==> src/rtl/dffram_rr_arbiter.sv <==
// dffram_rr_arbiter: two-port round-robin arbiter/sequencer in front of a
// single-port (1RW) DFFRAM macro with byte write enables.
// Optional feature macro: DFFRAM_ARB_LOCK_EN (adds p0_lock/p1_lock, lets an
// accepted port own the RAM until it issues an unlocked beat).
// Read data returns RD_LAT cycles after the command edge, steered by a tag
// pipeline that remembers which port issued each in-flight read.
module dffram_rr_arbiter #(
    parameter int AW     = 5,
    parameter int WSIZE  = 4,
    parameter int RD_LAT = 1
) (
    input  logic                 CLK,
    input  logic                 RST,
    // port 0
    input  logic                 p0_valid,
    output logic                 p0_ready,
    input  logic [WSIZE-1:0]     p0_we,
    input  logic [AW-1:0]        p0_addr,
    input  logic [8*WSIZE-1:0]   p0_di,
    output logic                 p0_rvalid,
    output logic [8*WSIZE-1:0]   p0_rdata,
    // port 1
    input  logic                 p1_valid,
    output logic                 p1_ready,
    input  logic [WSIZE-1:0]     p1_we,
    input  logic [AW-1:0]        p1_addr,
    input  logic [8*WSIZE-1:0]   p1_di,
    output logic                 p1_rvalid,
    output logic [8*WSIZE-1:0]   p1_rdata,
`ifdef DFFRAM_ARB_LOCK_EN
    // bus lock requests, sampled with each accepted beat
    input  logic                 p0_lock,
    input  logic                 p1_lock,
`endif
    // RAM macro command/data
    output logic                 ram_en,
    output logic [WSIZE-1:0]     ram_we,
    output logic [AW-1:0]        ram_a,
    output logic [8*WSIZE-1:0]   ram_di,
    input  logic [8*WSIZE-1:0]   ram_do
);

    localparam int DW = 8 * WSIZE;
    // Tag stage 0 is written at the command edge; stage RD_LAT lines up with
    // the cycle in which ram_do carries that command's data.
    localparam int TD = RD_LAT + 1;

    // ------------------------------------------------------------------
    // State
    // ------------------------------------------------------------------
    logic                 r_last_grant;   // 1 = port 1 was granted last
    logic                 r_ram_en;
    logic [WSIZE-1:0]     r_ram_we;
    logic [AW-1:0]        r_ram_a;
    logic [DW-1:0]        r_ram_di;
    logic                 r_tag_vld  [TD];
    logic                 r_tag_port [TD];

    // ------------------------------------------------------------------
    // Combinational nets
    // ------------------------------------------------------------------
    logic                 w_rr0;
    logic                 w_rr1;
    logic                 w_grant0;
    logic                 w_grant1;
    logic                 w_accept;
    logic                 w_port;
    logic [WSIZE-1:0]     w_sel_we;
    logic [AW-1:0]        w_sel_addr;
    logic [DW-1:0]        w_sel_di;
    logic                 w_is_read;
    logic                 w_out_vld;
    logic                 w_out_port;

`ifdef DFFRAM_ARB_LOCK_EN
    typedef enum logic [1:0] {
        LK_FREE = 2'd0,
        LK_OWN0 = 2'd1,
        LK_OWN1 = 2'd2
    } lk_state_t;

    lk_state_t            r_lk_state;
    lk_state_t            w_lk_next;
    logic                 w_sel_lock;
`endif

    // Plain round-robin choice: a lone requester wins, a tie goes to the
    // port that was not granted last.
    always_comb begin
        w_rr0 = p0_valid && (!p1_valid || r_last_grant);
        w_rr1 = p1_valid && (!p0_valid || !r_last_grant);
    end

    // Final grant; nothing is granted while reset is held, and under a lock
    // only the owner may be granted (and only when it is requesting).
    always_comb begin
        w_grant0 = 1'b0;
        w_grant1 = 1'b0;
        if (!RST) begin
`ifdef DFFRAM_ARB_LOCK_EN
            case (r_lk_state)
                LK_OWN0: w_grant0 = p0_valid;
                LK_OWN1: w_grant1 = p1_valid;
                default: begin
                    w_grant0 = w_rr0;
                    w_grant1 = w_rr1;
                end
            endcase
`else
            w_grant0 = w_rr0;
            w_grant1 = w_rr1;
`endif
        end
    end

    // Select the winning request's payload.
    always_comb begin
        w_accept   = w_grant0 | w_grant1;
        w_port     = w_grant1;
        w_sel_we   = w_port ? p1_we   : p0_we;
        w_sel_addr = w_port ? p1_addr : p0_addr;
        w_sel_di   = w_port ? p1_di   : p0_di;
        w_is_read  = (w_sel_we == '0);
    end

    assign p0_ready = w_grant0;
    assign p1_ready = w_grant1;

    // Register the RAM command; address/data hold when idle, enables drop.
    always_ff @(posedge CLK or posedge RST) begin
        if (RST) begin
            r_ram_en     <= 1'b0;
            r_ram_we     <= '0;
            r_ram_a      <= '0;
            r_ram_di     <= '0;
            r_last_grant <= 1'b1;
        end else if (w_accept) begin
            r_ram_en     <= 1'b1;
            r_ram_we     <= w_sel_we;
            r_ram_a      <= w_sel_addr;
            r_ram_di     <= w_sel_di;
            r_last_grant <= w_port;
        end else begin
            r_ram_en     <= 1'b0;
            r_ram_we     <= '0;
        end
    end

    assign ram_en = r_ram_en;
    assign ram_we = r_ram_we;
    assign ram_a  = r_ram_a;
    assign ram_di = r_ram_di;

    // In-flight tag pipeline: stage 0 captures {read?, port} of the accepted
    // beat, later stages shift it along so it exits when ram_do is valid.
    // Reset empties it, so reads in flight at reset never produce rvalid.
    generate
        for (genvar gi = 0; gi < TD; gi++) begin : g_tag
            if (gi == 0) begin : g_head
                // Capture the tag of the beat being accepted this edge.
                always_ff @(posedge CLK or posedge RST) begin
                    if (RST) begin
                        r_tag_vld[gi]  <= 1'b0;
                        r_tag_port[gi] <= 1'b0;
                    end else begin
                        r_tag_vld[gi]  <= w_accept & w_is_read;
                        r_tag_port[gi] <= w_port;
                    end
                end
            end else begin : g_shift
                // Advance the tag one stage per clock.
                always_ff @(posedge CLK or posedge RST) begin
                    if (RST) begin
                        r_tag_vld[gi]  <= 1'b0;
                        r_tag_port[gi] <= 1'b0;
                    end else begin
                        r_tag_vld[gi]  <= r_tag_vld[gi-1];
                        r_tag_port[gi] <= r_tag_port[gi-1];
                    end
                end
            end
        end
    endgenerate

    // Steer ram_do to the port named by the exiting tag; data is zeroed
    // whenever that port has no response this cycle.
    always_comb begin
        w_out_vld  = r_tag_vld[RD_LAT];
        w_out_port = r_tag_port[RD_LAT];
        p0_rvalid  = w_out_vld & ~w_out_port;
        p1_rvalid  = w_out_vld &  w_out_port;
        p0_rdata   = p0_rvalid ? ram_do : '0;
        p1_rdata   = p1_rvalid ? ram_do : '0;
    end

`ifdef DFFRAM_ARB_LOCK_EN
    // Lock ownership register.
    always_ff @(posedge CLK or posedge RST) begin
        if (RST) begin
            r_lk_state <= LK_FREE;
        end else begin
            r_lk_state <= w_lk_next;
        end
    end

    // Every accepted beat decides ownership: lock=1 makes the accepted port
    // the owner, lock=0 releases the arbiter. Idle cycles keep the state.
    always_comb begin
        w_lk_next  = r_lk_state;
        w_sel_lock = w_port ? p1_lock : p0_lock;
        if (w_accept) begin
            if (w_sel_lock) begin
                w_lk_next = w_port ? LK_OWN1 : LK_OWN0;
            end else begin
                w_lk_next = LK_FREE;
            end
        end
    end
`endif

endmodule

==> config.mk <==
export PLATFORM = asap7
export DESIGN_NAME = dffram_rr_arbiter
export DESIGN_NICKNAME = d
export VERILOG_FILES = /design/src/rtl/dffram_rr_arbiter.sv
export SDC_FILE = /design/constraint.sdc
export NUM_CORES = 1
export LEC_CHECK = 0
export BUFFER_PORTS_ARGS = -buffer_cell BUFx2_ASAP7_75t_R
export CORE_ASPECT_RATIO = 1.1
export CORE_MARGIN = 1
export CORE_UTILIZATION = 45
export CORNER = BC
export CTS_CLUSTER_DIAMETER = 30
export DETAILED_ROUTE_END_ITERATION = 16
export HOLD_SLACK_MARGIN = 2.0
export PLACE_DENSITY = 0.83
export SYNTH_ARGS = -nofsm -noshare
export SYNTH_HDL_FRONTEND = slang
export SYNTH_SLANG_ARGS = --single-unit
==> constraint.sdc <==
# times in ps, capacitances in fF
create_clock -name CLK -period 710 [get_ports CLK]
set_input_delay 106.5 -clock CLK [delete_from_list [all_inputs] [get_ports CLK]]
set_output_delay 106.5 -clock CLK [all_outputs]
set_load 3 [all_outputs]
== Word-level counts from Yosys, hierarchy flattened ==
Cells that the tools add are included.

* Flip-flop bits (word level): 47
* Bits of input ports: 118
* Output and inout bits: 110
* Logic and storage cells: 31

* Mux-type cells: 9
* Bitwise logic cells: 5
* Reductions and logical operators: 8

{| class="wikitable"
|+ Operator list
! cell !! number
|-
| two-way mux 32 bit || 3
|-
| two-way mux 4 bit || 2
|-
| two-way mux 5 bit || 1
|-
| zero test 4 bit || 1
|-
| bitwise AND 1 bit || 3
|-
| zero test 1 bit || 3
|-
| two-way mux 1 bit || 3
|-
| logical AND 1 bit || 2
|-
| logical OR 1 bit || 2
|-
| NOT 1 bit || 1
|-
| OR 1 bit || 1
|}

== Longest topological paths before layout ==
Gate-level depths: netlist of run 1.

* Depth in word-level cells: 7
* Mapped depth: 9
* Mapped depth without buffers: 7

== Worst setup path after synthesis of run 1 ==
No wires, ideal clock.

* Kind: input-to-reg
* Start: in RST
* End: reg r_ram_a[0] (netlist: ram_a[0])
* Library setup time: 15.2 ps
* Arrival: 313.4 ps
* Data required time: 694.8 ps
* Setup slack: 381.4 ps
* Cell stages on the path: 5
* Path buffers: 2
* Cell sequence: INVx1 > OAI21x1 > BUFx2 > BUFx2 > AOI21x1

* Longest elaborated chain between the ends: 2
* Elaborated cells on any way between the ends: 4
* Classes of those cells: mux: 3; bitwise: 1

{| class="wikitable"
|+ RTL lines
! element !! line !! text
|-
| start: declaration || 13 || <nowiki>input logic RST,</nowiki>
|-
| two-way mux 1 bit || 99 || <nowiki>if (!RST) begin</nowiki>
|-
| two-way mux 5 bit or OR 1 bit (tied branches) || 121, 118 ||
|-
| end signal: assignment || 140 || <nowiki>r_ram_a <= w_sel_addr;</nowiki>
|-
| end: declaration || 54 || <nowiki>logic [AW-1:0] r_ram_a;</nowiki>
|}

Parallel ways exist; a longest one is shown, timed or not.
A chain may end at the register's enable or synchronous reset.

== Final worst setup path of run 1 ==
* Start: reg r_tag_port, in the netlist w_out_port
* End: out p1_rdata[20]

* Longest elaborated chain between the ends: 2

{| class="wikitable"
|+ RTL lines
! element !! line !! text
|-
| start: declaration || 57 || <nowiki>logic r_tag_port [TD];</nowiki>
|-
| start signal: indexed assignment || 178 || <nowiki>r_tag_port[gi] <= r_tag_port[gi-1];</nowiki>
|-
| bitwise AND 1 bit || 191 || <nowiki>p1_rvalid = w_out_vld & w_out_port;</nowiki>
|-
| two-way mux 32 bit || 193 || <nowiki>p1_rdata = p1_rvalid ? ram_do : '0;</nowiki>
|-
| end: declaration || 29 || <nowiki>output logic [8*WSIZE-1:0] p1_rdata,</nowiki>
|}

Every way passes these cells.

==> out/summary.txt, run 1 <==
status - complete, no violations
TritonCTS clock tree - built
Syn. warnings - 1
Final Hold Fails - 0
Hold Slack - 31.59 ps
fmax - 2.336 GHz
root buffer cell - BUFx2
Post-Synthesis Cells - 359
RSZ-0062 raised after global routing - false
Worst Hold Class - reg -> reg
Critical Path Source Type - register
DR vias - 4039
Synth area leaders - DFFASRHQNx1 (40%), AOI21x1 (9.8%), OA211x2 (9.8%)
cts hold-fix bufs - 0
Rows - 38
Pre-antenna DRT Iters - 3
worst r2r src - r_last_grant
gp weighted congestion - 0.5529
top-area cell type share of the netlist area - 40.42%
Final Net Count - 733
Tot Pwr - 0.2566 mW
DRC errors left - 0
GRT Total Usage - 9.780%
FFs w/ async S/R, synth - 100.0%
DIE AREA - 141.6 um2
Slew HR - 41.22%
CP Launch Point - w_out_port
top-count cell post-synth - INVx1
Clock transition at path regs - 31 ps
Final min period - 428.1 ps
DP HPWL - 965.8 um
maximum number of pins on one net before global-route repair - 81
CP top delay family - simple AND/OR/NAND/NOR gates
Slew Limit Fails - 0
setup TNS - 0 ps
core area - 96.40 um2
Final Cell Area - 63.29 um2
DRT iter0 DRCs - 129
Yosys reg bits - 47
CP required - 604 ps
vias in the first global route - 3866
post-CTS sizing - 0
grt ovf - 0
Leak Pwr - 33.86 nW
post-layout util - 65.65%
number of post-CTS setup repair buffers - 0
Netlist Area Pre-Place - 44.08 um2
layout cell share with drive strength beyond 1 - 51.62%
CP Max Fanout - 34
HP Start - r_tag_vld[1]
Multi-input gate area - 19.79 um2
Avg WL per Cell - 1.676 um
PortBufs - 227
# H-tree levels - 2
Clock Sinks - 47
Synth cell types - 22
synthesized area per cell - 0.1228 um2
P&R area growth vs syn - 43.60%
final setup vio count - 0
crit path DAT - 322 ps
clock buffer depth - 2
prevailing post-synth register cell - DFFASRHQNx1
Power Density - 4054 nW/um2
Buf/Inv on CP - 1
# IOs - 228
ANT nets after route - 0
Initial Util - 45.72%
Num CTS Buffers - 5
worst setup path class - reg -> out
Post-Place Cell Area - 62.45 um2
Worst setup EP type - primary output
area leader, netlist - DFFASRHQNx1
Largest stage delay, worst path - 114 ps
fillers - 564
synth cell count leaders - INVx1 (84), DFFASRHQNx1 (47), AND2x2 (41)
Antenna Cells - 0
Max-Cap Viols - 0
final period utilization - 60.29%
Reg area - 17.82 um2
die span in x - 11.44 um
vias per cell - 5.837
worst-skew pair later-pin latency - 41 ps
Seq/Total Area, Yosys - 40.42%
Cell Chain, Critical Path - NOR2x1, AND2x2, BUFx2
Die Ht - 12.38 um
clk_skew - 3.430 ps
first-pass GRT wire length - 1.824 mm
Worst path slowest cell - DFFASRHQNx1
Worst Max-Slew Pin Slew - 188.1 ps
Routed WL - 1.160 mm
Peak supply drop - 1.296 mV
[per-stage QoR]
step | cells | setup slack [ps]
after CTS | 692 | 284.0
after global placement | 684 | 324.3
after detailed placement | 684 | 320.7
after floorplan | 405 | 381.4
after global routing | 692 | 266.8
final | 692 | 281.9
[sequential cells by signal (all words and copies together) (netlist names)]
signal	flops
r_tag_vld	1
w_out_vld	1
w_out_port	1
ram_en	1
ram_a	5
ram_we	4
ram_di	32
r_tag_port	1
r_last_grant	1
[per-layer routing]
layer | track usage [%] | wire, um
M5 | 4.713 | 110
M3 | 18.56 | 511
M4 | 5.406 | 166
M7 | 0 | 0
M6 | 0 | 0
M2 | 19.83 | 371
[kinds of logic after synthesis]
kind of cell,after synthesis,synth area share [%]
flops,47,40.42
buf+inv,112,14.59
compound gates,83,21.70
simple gates,116,23.19
other cells,1,0.09924
[power breakdown]
part           total [mW]  internal, mW  leakage, nW  switching [mW]
Clock              0.0585        0.0263        0.647          0.0321
Combinational      0.0884        0.0407         27.6          0.0477
Sequential          0.110        0.0982         5.60          0.0115
[worst register-to-register path, stage delays in order, from the launching register on]
cell         delay, ps
DFFASRHQNx1         55
OAI21x1             17
OR2x2               28
INVx6               19
OA211x2            110
AOI21x1             11
[path summary, 6_finish.rpt]
| check | endpoint | slack, ps | cells after the start |
|---|---|---|---|
| worst max-delay path | p1_rdata[20] | 282 | 3 |
| min in group asynchronous | ram_di[14] | 103 | 3 |
| worst max register to register | ram_di[21] | 457 | 5 |
| max in group asynchronous | r_last_grant | 559 | 3 |
| worst min register to register | w_out_vld | 32 | 1 |
| worst min-delay path | w_out_vld | 32 | 1 |
[placed cells by master, fill, tap and decap left out, types with 2 or more instances in the layout]
cell type	count
AND3x1	32
TIEHIx1	47
AO21x1	5
OAI21x1	3
BUFx3	2
AOI21x1	37
NOR2x1	2
NAND2x1	37
INVx1	84
DFFASRHQNx1	47
AND2x2	41
BUFx2	232
OR3x1	2
OA211x2	37
[layout make-up]
type | instances | share of cell area, %
multi-input combinational | 199 | 31.26
sequential | 47 | 28.15
timing repair buffer | 229 | 26.42
inverter | 86 | 6.082
tap | 76 | 3.501
tie | 47 | 3.248
clock buffer | 7 | 1.221
clock inverter | 1 | 0.1152
Power figures use the tool's default switching activity.
==> inputs of run 2 (changes only) <==
--- a/config.mk
+++ b/config.mk
@@ -8,12 +8,12 @@
 export BUFFER_PORTS_ARGS = -buffer_cell BUFx2_ASAP7_75t_R
 export CORE_ASPECT_RATIO = 1.1
 export CORE_MARGIN = 1
-export CORE_UTILIZATION = 45
+export CORE_UTILIZATION = 40
 export CORNER = BC
 export CTS_CLUSTER_DIAMETER = 30
 export DETAILED_ROUTE_END_ITERATION = 16
 export HOLD_SLACK_MARGIN = 2.0
-export PLACE_DENSITY = 0.83
+export PLACE_DENSITY = 0.78
 export SYNTH_ARGS = -nofsm -noshare
 export SYNTH_HDL_FRONTEND = slang
 export SYNTH_SLANG_ARGS = --single-unit
==> constraint.sdc (replaced) <==
# times in ps, capacitances in fF
create_clock -name CLK -period 350 [get_ports CLK]
set_input_delay 52.5 -clock CLK [delete_from_list [all_inputs] [get_ports CLK]]
set_output_delay 52.5 -clock CLK [all_outputs]
set_load 3 [all_outputs]
==> out/summary.txt, run 2 (synthesized netlist as in run 1, its figures left out) <==
status - complete, no violations
Pre-antenna DRT Iters - 3 (unchanged)
die span in x - 12.01 um (+5.0%)
RSZ-0062 raised after global routing - false
Slew HR - 48.74% (+7.5 points)
Largest stage delay, worst path - 72 ps (-42 ps)
P_int - 0.3501 mW (+110%)
most common cell after layout, fill and taps aside - BUFx2
switching pwr - 0.1898 mW (+110%)
Routed WL - 1.182 mm (+1.9%)
grt ovf - 0 (unchanged)
DRT iter0 DRCs - 103 (-20%)
Max-Cap Viols - 0 (unchanged)
maximum number of pins on one net before global-route repair - 81 (unchanged)
number of post-CTS setup repair buffers - 0 (unchanged)
DRC errors left - 0 (unchanged)
clock share of power - 25.6% (+2.8 points)
CP top delay family - buffers and inverters
Avg WL per Cell - 1.693 um (+1.0%)
fillers - 633 (+12%)
Slew Limit Fails - 0 (unchanged)
Sw Ratio - 35.15% (-0.44 points)
cts hold-fix bufs - 0 (unchanged)
vias per cell - 5.771 (-1.1%)
CP required - 298 ps (-306 ps)
# H-tree levels - 2 (unchanged)
Worst Max-Slew Pin Slew - 164.0 ps (-24.05 ps)
Antenna Cells - 0 (unchanged)
worst-skew pair later-pin latency - 43 ps (+2 ps)
Leak Pwr - 34.24 nW (+1.1%)
Peak supply drop - 3.173 mV (+140%)
max FFs per register - 32 (unchanged)
DP HPWL - 992.6 um (+2.8%)
Clock transition at path regs - 20 ps (-11 ps)
Clock Sinks - 47 (unchanged)
vias in the first global route - 3930 (+1.7%)
setup ws final - 75.01 ps (-206.9 ps)
P&R area growth vs syn - 45.15%
Worst setup EP type - primary output
Final Hold Fails - 0 (unchanged)
first-pass GRT wire length - 1.911 mm (+4.8%)
Rows - 40 (+5.3%)
most frequent cells in the layout - BUFx2 (227), INVx1 (84), DFFASRHQNx1 (47), TIEHIx1 (47), AND2x2 (41)
Sequential Power Share - 40.8% (-2.0 points)
core area - 107.3 um2 (+11%)
TritonCTS clock tree - built
post-layout util - 59.62% (-6.0 points)
Cell Chain, Critical Path - INVx1, AND3x1, BUFx2
Worst path slowest cell - INVx1
fmax - 3.637 GHz
Power Density - 8440 nW/um2 (+110%)
clock buffer depth - 2 (unchanged)
PortBufs - 227 (unchanged)
final period utilization - 78.57%
post-CTS sizing - 0 (unchanged)
Initial Util - 41.07% (-4.6 points)
worst setup path class - reg -> out
Die Ht - 13.01 um (+5.1%)
Buf/Inv on CP - 2 (+1)
Post-Place Cell Area - 62.74 um2 (+0.47%)
Num CTS Buffers - 5 (unchanged)
setup TNS - 0 ps (unchanged)
DIE AREA - 156.2 um2 (+10%)
Worst Hold Class - in -> reg
Critical Path Source Type - register
CP Max Fanout - 33 (-2.9%)
layout cell share with drive strength beyond 1 - 51.78% (+0.16 points)
# IOs - 228 (unchanged)
clk_skew - 2.922 ps (-0.5085 ps)
final setup vio count - 0 (unchanged)
Final Cell Area - 63.98 um2 (+1.1%)
Final Net Count - 735 (+0.27%)
GRT Total Usage - 9.340% (-0.44 points)
Final min period - 275.0 ps
root buffer cell - BUFx4
crit path DAT - 222 ps (-99 ps)
DR vias - 4028 (-0.27%)
reg2reg setup slack - 114 ps (-344 ps)
Logic pwr share - 33.5% (-0.9 points)
pre-CTS WS - 117.1 ps (-203.6 ps)
gp weighted congestion - 0.5429 (-1.8%)
ANT nets after route - 0 (unchanged)
-- run 2: cell count changes in the layout (fill, tap and decap cells not counted), sizes merged --
cell | previous run | this run
BUF | 236 | 238
CKINVDC | 0 | 1
INV | 87 | 86
-- run 2: worst register-to-register path, stage by stage (launching register included) --
cell and delay (ps):
DFFASRHQNx1 53, OAI21x1 17, OR2x2 28, INVx6 25, OA211x2 89, AOI21x1 10
-- run 2: area by class of cell --
class	instances	area, um2	share of cell area (%)
tie cells	47	2.056	3.213
clock inverters	1	0.3208	0.5014
clock buffers	7	0.9185	1.436
repair buffers	231	16.90	26.41
well taps	80	2.333	3.646
inverters	86	3.849	6.016
multi-input cells	199	19.79	30.93
flip-flops and latches	47	17.82	27.85
-- run 2: through the flow --
stage / instances / total power [mW] / hold slack, ps
after global routing: 698 / 0.5612 / 26.31
after detailed placement: 690 / 0.4076 / 31.28
after CTS: 698 / 0.5445 / 26.71
final: 698 / 0.5399 / 27.59
after global placement: 690 / 0.4048 / 30.87
after floorplan: 405 / 0.3387 / 30.83
-- run 2: power groups by stage --
stage	sequential (mW)	combinational (mW)	clock [mW]
after global routing	0.222	0.191	0.148
after global placement	0.225	0.180	0
after floorplan	0.223	0.115	0
final	0.220	0.181	0.138
after detailed placement	0.225	0.182	0
after CTS	0.221	0.182	0.142
-- run 2: final timing paths --
kind / cells past startpoint / end / start
worst max-delay path: 3 / p0_rdata[13] / w_out_vld
worst min-delay path: 3 / r_tag_vld[1] / p0_we[2]
worst max register to register: 5 / ram_di[23] / r_last_grant
worst min register to register: 1 / w_out_vld / r_tag_vld[1]
max in group asynchronous: 3 / r_last_grant / RST
min in group asynchronous: 3 / ram_di[16] / RST
-- run 2: per-layer routing --
metal  vias up  wire length, um  global-route usage (%)
M1        1589                -                       -
M2        2024              387                   19.43
M3         317              504                   17.23
M4          98              192                   5.582
M5           0               97                   4.101
M6           0                0                       0
M7           -                0                       0
==> inputs of run 3 (changes only) <==
--- a/config.mk
+++ b/config.mk
@@ -5,15 +5,16 @@
 export SDC_FILE = /design/constraint.sdc
 export NUM_CORES = 1
 export LEC_CHECK = 0
+export ABC_AREA = 1
 export BUFFER_PORTS_ARGS = -buffer_cell BUFx2_ASAP7_75t_R
 export CORE_ASPECT_RATIO = 1.1
 export CORE_MARGIN = 1
-export CORE_UTILIZATION = 40
+export CORE_UTILIZATION = 45
 export CORNER = BC
 export CTS_CLUSTER_DIAMETER = 30
 export DETAILED_ROUTE_END_ITERATION = 16
 export HOLD_SLACK_MARGIN = 2.0
-export PLACE_DENSITY = 0.78
+export PLACE_DENSITY = 0.83
 export SYNTH_ARGS = -nofsm -noshare
 export SYNTH_HDL_FRONTEND = slang
 export SYNTH_SLANG_ARGS = --single-unit
==> constraint.sdc (replaced) <==
# times in ps, capacitances in fF
create_clock -name CLK -period 263 [get_ports CLK]
set_input_delay 39.45 -clock CLK [delete_from_list [all_inputs] [get_ports CLK]]
set_output_delay 39.45 -clock CLK [all_outputs]
set_load 3 [all_outputs]
==> out/summary.txt, run 3 <==
# IOs - 228 (unchanged)
root buffer cell - BUFx2
Buf/Inv on CP - 1 (-1)
synth cell count leaders - INVx1 (54), DFFASRHQNx1 (47), NAND2x1 (46)
Logic pwr share - 36.4% (+2.9 points)
worst r2r dst - r_tag_vld[1]
Largest stage delay, worst path - 59 ps (-13 ps)
fmax - 4.045 GHz
die span in x - 11.45 um (-4.6%)
DIE AREA - 142.0 um2 (-9.1%)
Critical Path Source Type - register
status - complete, no violations
GRT Total Usage - 10.29% (+0.95 points)
Worst Hold End - ram_di[18]
Tot Pwr - 0.7075 mW (+31%)
HP Start - p1_di[18]
Rows - 38 (-5.0%)
largest family of logic cells by synthesized area - simple AND/OR/NAND/NOR gates
XOR/XNOR Fraction of Synth Area - 0% (unchanged)
Worst Max-Slew Pin Slew - 137.5 ps (-26.52 ps)
WHS Path Cells - 3 (unchanged)
CP Max Fanout - 33 (unchanged)
# H-tree levels - 2 (unchanged)
Final Hold Fails - 0 (unchanged)
Initial Util - 45.89% (+4.8 points)
crit path DAT - 208 ps (-15 ps)
DP HPWL - 997.1 um (+0.45%)
fraction of the mapped netlist area in simple logic gates - 24.56% (+1.4 points)
Avg WL per Cell - 1.765 um (+4.2%)
Clock Sinks - 47 (unchanged)
PortBufs - 227 (unchanged)
DRT iter0 DRCs - 33 (-68%)
clk_skew - 3.565 ps (+0.6432 ps)
ANT nets after route - 0 (unchanged)
Worst Hold Class - in -> reg
Pre-antenna DRT Iters - 3 (unchanged)
Post-Synthesis Cells - 333 (-7.2%)
most common cell after layout, fill and taps aside - BUFx2
post-layout util - 66.85% (+7.2 points)
fillers - 554 (-12%)
post-synthesis adder-cell area fraction - 0% (unchanged)
vias in the first global route - 3935 (+0.13%)
DR vias - 3933 (-2.4%)
vias per cell - 5.818 (+0.82%)
M2 WL - 417 um (+7.8%)
first-pass GRT wire length - 1.910 mm (about the same)
number of post-CTS setup repair buffers - 0 (unchanged)
prevailing post-synth register cell - DFFASRHQNx1
post-CTS sizing - 0 (unchanged)
P&R area growth vs syn - 45.68%
final period utilization - 93.99%
Clock transition at path regs - 31 ps (+11 ps)
max FFs per register - 32 (unchanged)
Synth cell types - 21 (-4.5%)
final setup vio count - 0 (unchanged)
Netlist Area Pre-Place - 44.24 um2 (+0.37%)
Routed WL - 1.193 mm (+0.93%)
Final Net Count - 717 (-2.4%)
top-count cell post-synth - INVx1
core area - 96.40 um2 (-10%)
DRC errors left - 0 (unchanged)
Worst path slowest cell - NOR2x1
M4 wire length - 192 um (unchanged)
Yosys reg bits - 47 (unchanged)
Num CTS Buffers - 5 (unchanged)
clock share of power - 22.4% (-3.2 points)
Sequential Power Share - 41.2% (+0.4 points)
synthesized area per cell - 0.1328 um2 (+8.2%)
Final min period - 247.2 ps
Die Ht - 12.40 um (-4.7%)
Slew HR - 57.03% (+8.3 points)
most frequent cells in the layout - BUFx2 (232), INVx1 (54), DFFASRHQNx1 (47), TIEHIx1 (47), NAND2x1 (46)
Max-Cap Viols - 0 (unchanged)
layout cell share with drive strength beyond 1 - 47.50% (-4.3 points)
Power Density - 10980 nW/um2 (+30%)
Synth area leaders - DFFASRHQNx1 (40%), AOI22x1 (12%), AOI21x1 (10%)
Leak Pwr - 32.78 nW (-4.2%)
Peak supply drop - 3.777 mV (+19%)
maximum number of pins on one net before global-route repair - 49 (-40%)
CP top delay family - simple AND/OR/NAND/NOR gates
gp weighted congestion - 0.5390 (-0.72%)
Slew Limit Fails - 0 (unchanged)
clock buffer depth - 2 (unchanged)
Post-Place Cell Area - 63.60 um2 (+1.4%)
worst setup path class - reg -> out
area leader, netlist - DFFASRHQNx1
P_int - 0.4444 mW (+27%)
Antenna Cells - 0 (unchanged)
top-area cell type share of the netlist area - 40.28% (-0.15 points)
compound-gate portion of the synthesized area - 23.73% (+2.0 points)
cts hold-fix bufs - 0 (unchanged)
switching pwr - 0.2630 mW (+39%)
Syn. warnings - 1 (unchanged)
Cell Chain, Critical Path - NOR2x1, AND2x2, BUFx2
FFs w/ async S/R, synth - 100.0% (unchanged)
DR WL M3 - 527 um (+4.6%)
Max Used Layer - M5
Worst setup EP type - primary output
worst r2r src - r_last_grant
Seq/Total Area, Yosys - 40.28% (-0.15 points)
CP required - 224 ps (-74 ps)
reg2reg setup slack - 69 ps (-44 ps)
TritonCTS clock tree - built
Final Cell Area - 64.44 um2 (+0.73%)
Reg2Reg Depth - 7 (+2)
Sw Ratio - 37.17% (+2.0 points)
setup TNS - 0 ps (unchanged)
RSZ-0062 raised after global routing - false
grt ovf - 0 (unchanged)
worst-skew pair later-pin latency - 41 ps (-2 ps)
## run 3: cells by family (layout without fill, tap and decap cells)
| group | Yosys count | after routing |
|---|---|---|
| compound gates | 82 | 82 |
| buf+inv | 81 | 302 |
| flops | 47 | 47 |
| other cells | 1 | 47 |
| simple gates | 122 | 122 |
## run 3: power by group through the flow
stage,Clock [mW],Combinational (mW),Sequential [mW]
after floorplan,0,0.166,0.294
after global placement,0,0.256,0.297
after detailed placement,0,0.259,0.297
after CTS,0.161,0.260,0.291
after global routing,0.169,0.271,0.293
final,0.159,0.258,0.291
## run 3: how the worst max path moves through the flow
stage                          from           to  slack, ps  cells past startpoint
after detailed placement        RST     p0_ready         46                      5
after global placement          RST     p0_ready         46                      5
final                     w_out_vld  p1_rdata[7]         16                      3
after CTS                 w_out_vld  p1_rdata[7]         13                      3
after global routing      w_out_vld  p1_rdata[7]          4                      3
after floorplan                 RST    ram_di[7]         53                      7
## run 3: area by class of cell
type	count	area [um2]	share of cell area [%]
clock inverters	1	0.07290	0.1131
well taps	76	2.216	3.439
clock buffers	7	0.7727	1.199
repair buffers	238	17.63	27.35
tie cells	47	2.056	3.190
multi-input cells	204	21.37	33.17
inverters	56	2.508	3.891
flip-flops and latches	47	17.82	27.65
## run 3: layer usage
metal  vias to the layer above  GRT usage [%]
M1                        1555              -
M7                           -              0
M5                           0          2.875
M2                        1986          22.99
M6                           0              0
M3                         314          19.50
M4                          78          5.406
## run 3: worst reg2reg max path, stage delays in order, from the launching register on
cell         delay, ps
DFFASRHQNx1         50
NOR2x1              19
NOR2x2              23
BUFx3               36
NAND2x1             18
NAND2x1             16
NAND2x1              9
NOR2x1               8
## run 3: metrics by stage
step | worst slack, ps | hold WS, ps | cells
after floorplan | 52.85 | 30.83 | 379
after global placement | 46.09 | 31.06 | 668
after detailed placement | 46.16 | 31.05 | 668
after CTS | 13.29 | 6.940 | 676
after global routing | 3.972 | 4.386 | 676
final | 15.79 | 7.791 | 676
